### src/rtl/pcileech_tx_arbiter.sv
// rtl/pcileech_tx_arbiter.sv - shares the 64-bit FT601 word path between TLP and cfg response streams
// cfg words are held in a small FIFO; a multi-word TLP locks the path until its last word (bit 10).
module pcileech_tx_arbiter #(
  parameter int CFG_DEPTH = 4,
  parameter int CNT_W     = 16
) (
  input  logic                       user_clk,
  input  logic                       user_reset_n,
  input  logic [63:0]                tlp_data,
  input  logic                       tlp_valid,
  output logic                       tlp_ready,
  input  logic [63:0]                cfg_data,
  input  logic                       cfg_valid,
  output logic [63:0]                out_data,
  output logic                       out_valid,
  input  logic                       out_ready,
  output logic [$clog2(CFG_DEPTH):0] cfg_level,
  output logic [CNT_W-1:0]           cfg_drop_cnt
);

  localparam int AW = $clog2(CFG_DEPTH);
  localparam logic [AW:0] LVL_FULL = (AW+1)'(CFG_DEPTH);
  localparam logic [AW:0] LVL_ONE  = (AW+1)'(1);

  typedef enum logic {ST_IDLE, ST_TLP_LOCK} state_t;
  typedef enum logic {GNT_CFG, GNT_TLP} grant_t;

  state_t           state_q, state_d;
  grant_t           last_grant_q, last_grant_d;
  logic [63:0]      fifo_mem_q [CFG_DEPTH];
  logic [AW-1:0]    wr_ptr_q, wr_ptr_d;
  logic [AW-1:0]    rd_ptr_q, rd_ptr_d;
  logic [AW:0]      level_q, level_d;
  logic [CNT_W-1:0] drop_q, drop_d;
  logic [63:0]      out_data_q, out_data_d;
  logic             out_valid_q, out_valid_d;

  logic load_en, fifo_empty, fifo_full;
  logic tlp_fire, cfg_pop, cfg_push, cfg_drop;

  // tlp_ready must not depend on tlp_valid, so it is derived from the grant rule alone.
  always_comb begin
    load_en    = !out_valid_q || out_ready;
    fifo_empty = (level_q == '0);
    fifo_full  = (level_q == LVL_FULL);
    tlp_ready  = 1'b0;
    if (user_reset_n && load_en)
      tlp_ready = (state_q == ST_TLP_LOCK) || fifo_empty || (last_grant_q == GNT_CFG);
    tlp_fire = tlp_valid && tlp_ready;
    cfg_pop  = (state_q == ST_IDLE) && load_en && !fifo_empty && !tlp_fire;
    cfg_push = cfg_valid && (!fifo_full || cfg_pop);
    cfg_drop = cfg_valid && fifo_full && !cfg_pop;
  end

  always_comb begin
    wr_ptr_d = wr_ptr_q;
    rd_ptr_d = rd_ptr_q;
    level_d  = level_q;
    drop_d   = drop_q;
    if (cfg_push) wr_ptr_d = wr_ptr_q + AW'(1);
    if (cfg_pop)  rd_ptr_d = rd_ptr_q + AW'(1);
    case ({cfg_push, cfg_pop})
      2'b10:   level_d = level_q + LVL_ONE;
      2'b01:   level_d = level_q - LVL_ONE;
      default: level_d = level_q;
    endcase
    if (cfg_drop && (drop_q != '1)) drop_d = drop_q + CNT_W'(1);
  end

  always_comb begin
    state_d      = state_q;
    last_grant_d = last_grant_q;
    out_valid_d  = out_valid_q;
    out_data_d   = out_data_q;
    if (tlp_fire) begin
      out_valid_d = 1'b1;
      out_data_d  = tlp_data;
      if (tlp_data[10]) begin
        state_d      = ST_IDLE;
        last_grant_d = GNT_TLP;
      end else begin
        state_d = ST_TLP_LOCK;
      end
    end else if (cfg_pop) begin
      out_valid_d  = 1'b1;
      out_data_d   = fifo_mem_q[rd_ptr_q];
      last_grant_d = GNT_CFG;
    end else if (out_ready) begin
      out_valid_d = 1'b0;
    end
  end

  always_ff @(posedge user_clk or negedge user_reset_n) begin
    if (!user_reset_n) begin
      state_q      <= ST_IDLE;
      last_grant_q <= GNT_CFG;
      wr_ptr_q     <= '0;
      rd_ptr_q     <= '0;
      level_q      <= '0;
      drop_q       <= '0;
      out_data_q   <= '0;
      out_valid_q  <= 1'b0;
    end else begin
      state_q      <= state_d;
      last_grant_q <= last_grant_d;
      wr_ptr_q     <= wr_ptr_d;
      rd_ptr_q     <= rd_ptr_d;
      level_q      <= level_d;
      drop_q       <= drop_d;
      out_data_q   <= out_data_d;
      out_valid_q  <= out_valid_d;
    end
  end

  // Storage only; validity is tracked by the pointers and level.
  always_ff @(posedge user_clk) begin
    if (cfg_push) fifo_mem_q[wr_ptr_q] <= cfg_data;
  end

  assign out_data     = out_data_q;
  assign out_valid    = out_valid_q;
  assign cfg_level    = level_q;
  assign cfg_drop_cnt = drop_q;

endmodule

### config.mk
export PLATFORM = asap7
export DESIGN_NAME = pcileech_tx_arbiter
export DESIGN_NICKNAME = d
export VERILOG_FILES = /design/src/rtl/pcileech_tx_arbiter.sv
export SDC_FILE = /design/constraint.sdc
export NUM_CORES = 1
export LEC_CHECK = 0
export BUFFER_PORTS_ARGS = -buffer_cell BUFx2_ASAP7_75t_R
export CORE_ASPECT_RATIO = 1.4
export CORE_MARGIN = 1.2
export CORE_UTILIZATION = 45
export CORNER = BC
export DETAILED_ROUTE_END_ITERATION = 6
export PLACE_DENSITY = 0.66
export SLEW_MARGIN = 20
export SYNTH_ARGS = -nofsm -noshare
export SYNTH_HDL_FRONTEND = slang
export SYNTH_SLANG_ARGS = --single-unit
export TNS_END_PERCENT = 5
### constraint.sdc
# times in ps, capacitances in fF
create_clock -name user_clk -period 675 [get_ports user_clk]
set_input_delay 135 -clock user_clk [delete_from_list [all_inputs] [get_ports user_clk]]
set_output_delay 135 -clock user_clk [all_outputs]
set_load 5 [all_outputs]
==> results.yml <==
clocking:
  cts_root_buf: "BUFx8"
  cts_setup_buffers: 0
  cts_tree: "built"
  clkSinkCount: 346
  ctsHoldBuffers: 0
  clk_pin_slew_ps: 14
  cts_resized: 0
  clock_latency_ps: 67
  h-tree-depth: 1
  numCtsBuffers: 18
  cts_buffer_depth: 3
floorplan:
  start_util_pct: 45.7
  io_pins: 218
  die_area_um2: 626
  die_width_um: 21.5
  rows: 98
  fp.dieH_um: 29.1
  core_area_um2: 503
finish:
  final_common_cell: "DFFHQNx1"
  stdcell_count: 2157
  nets: 2082
  diodes: 0
  layout_common_cells: "256 x DFFHQNx1, 220 x BUFx2, 216 x INVx1"
  fin_util_pct: 50.6
  area_delta_synth_final_pct: 10.8
  layout-drive-gt1-share_pct: 28.4
logic_synthesis:
  syn_area_um2: 230
  synth.avg_cell_area_um2: 0.132
  ys_ff_latch: 346
  ys_types: 30
  yosys.area.top_type_share_pct: 32.5
  synth-warning-count: 1
  synthCells: 1742
  seq_area_frac_synth_pct: 47.4
  synth_top_cell_by_area: "DFFHQNx1"
  ys_top_cells_by_area: "DFFHQNx1 33%, DFFASRHQNx1 15%, NAND2x1 7.6%, NOR2x1 7.5%, AO21x1 7.5%"
route:
  ant_nets: 0
  wire_per_inst_um: 2.20
  viasPerCell: 7.12
  drt-m2-wl_um: 1880
  drt_iter0_drc: 392
  drtPass1Iterations: 4
  wl_m4_um: 386
  drt_drc_violations_left: 0
  wl_um: 4750
  vias: 15400
  route.m3.wl_um: 2310
timing:
  hold_viol: 0
  rsz0062_at_grt: "no"
  post-route-min-period_ps: 439
  maxSlewViolCount: 0
  fin_crit_sh_pct: 65.0
  tns_ps: 0
  skew_ps: 6.61
  tightest_slew_ps: 261
  finalSetupViolations: 0
  timing.fmax_ghz: 2.28
  relSlewSlack_pct: 18.6
worst_setup_path:
  cp_max_fo: 66
  cp.required_ps: 540
  arrival_ps: 304
  startpoint: "user_reset_n"
  critPathKind: "in2out"
  rrSetupSlack_ps: 254
  worst-r2r-cell-count: 6
  end_kind: "output port"
  crit_path_start_kind: "input port"
  r2r_start: "cfg_level[0]"
  rr_endpoint: "out_data[37]"
power_and_ir_drop:
  swShare_pct: 35.3
  clkPwrFrac_pct: 12.5
  p_comb_share_pct: 47.7
  cellPowerDensity_mw_per_mm2: 17100
  peakVddDrop_mv: 5.61
  cellInternalPower_mw: 2.82
  power.total_mw: 4.35
  p_leak_nw: 140
  seq_power_share_pct: 39.8
  switchingPower_mw: 1.53
flow_run:
  cap_violations: 0
global_route:
  overflow: 0
  grt_use_m4_pct: 2.17
  grt_pass1_wl_um: 7460
  use_m2_pct: 20.3
  grt_use_m3_pct: 18.7
  grt_pass1_vias: 14600
  grt_use_total_pct: 8.95
  grt_max_degree: 127
  top_usage_layer: "M2"
hold_path:
  holdCritPathClass: "reg2reg"
  hold_start: "cfg_drop_cnt[15]"
  holdPathEnd: "cfg_drop_cnt[15]"
  hold_depth: 1
placed_design:
  place.gp.congestion: 0.548
  io_buffer_count: 217
  hpwl_um: 3020
  placedCellCount: 2124
run_status:
  status: "completed"
stage by stage:
step | hold slack [ps] | area, µm² | setup WS [ps]
after CTS | 43.6 | 254 | 232
after detailed placement | 43.4 | 247 | 196
after global placement | 43.5 | 247 | 198
final | 43.4 | 255 | 236
after global routing | 45.5 | 255 | 223
after floorplan | 41.4 | 234 | 311
registers in the layout, indices dropped and copies added, names as in the netlist:
name	cells
out_data	64
out_valid	1
cfg_level	3
last_grant_q	1
fifo_mem_q	256
state_q	1
rd_ptr_q	2
cfg_drop_cnt	16
wr_ptr_q	2
critical path, cell delays in order:
cell	delay, ps
BUFx2	23
OA211x2	89
BUFx2	44
routing by layer:
| layer | share of wire [%] | vias to the layer above |
|---|---|---|
| M7 | 0 | - |
| M6 | 0 | 0 |
| M5 | 3.7 | 2 |
| M4 | 8.1 | 132 |
| M3 | 49 | 729 |
| M2 | 40 | 8422 |
| M1 | - | 6082 |
logic make-up after synthesis:
group | Yosys count | share of synthesized area [%]
other | 1 | 0.0190
DFF | 346 | 47.4
buffers and inverters | 353 | 8.69
xor gates and xnor gates | 17 | 1.23
AOI/OAI and AO/OA | 526 | 23.4
and+or+nand+nor | 499 | 19.3
cells in the mapped netlist:
library cell	instances
DFFASRHQNx1	90
XOR2x2	1
OA211x2	129
XNOR2x1	6
NAND2x1	199
AO21x1	196
OAI21x1	5
NAND3x2	1
OA21x2	130
DFFHQNx1	256
AND2x4	1
BUFx3	31
OR2x2	5
TIEHIx1	1
OR4x1	6
BUFx2	105
AND2x2	4
NOR2x1	197
OR3x2	2
OR3x4	1
AOI21x1	2
OR3x1	71
AND3x1	7
BUFx6f	1
AO32x1	64
OR4x2	1
NAND3x1	3
XNOR2x2	10
INVx1	216
OR5x1	1
worst max path at each step:
stage                   endpoint  slack, ps  cells past startpoint
5_1_grt                tlp_ready        223                      4
2_1_floorplan          tlp_ready        311                      4
3_3_place_gp   fifo_mem_q[1][35]        198                      9
3_5_place_dp        out_data[43]        196                      5
6_report               tlp_ready        236                      3
4_1_cts                tlp_ready        232                      3
power groups by stage:
stage	clock network [mW]	registers (mW)	logic [mW]
after global placement	0	1.76	2.03
final	0.545	1.73	2.07
after global routing	0.576	1.75	2.17
after CTS	0.557	1.73	2.06
after detailed placement	0	1.76	2.05
after floorplan	0	1.72	1.81
layout make-up:
cell class / count / area (µm²)
Tap cell: 196 / 5.72
Tie cell: 90 / 3.94
Clock inverter: 5 / 0.437
Timing Repair Buffer: 235 / 18.3
Multi-Input combinational cell: 1042 / 101
Inverter: 216 / 9.45
Clock buffer: 27 / 6.66
Sequential cell: 346 / 109
Fill cell: 2603 / 248
Note: power is estimated with default switching activity, not from simulation.
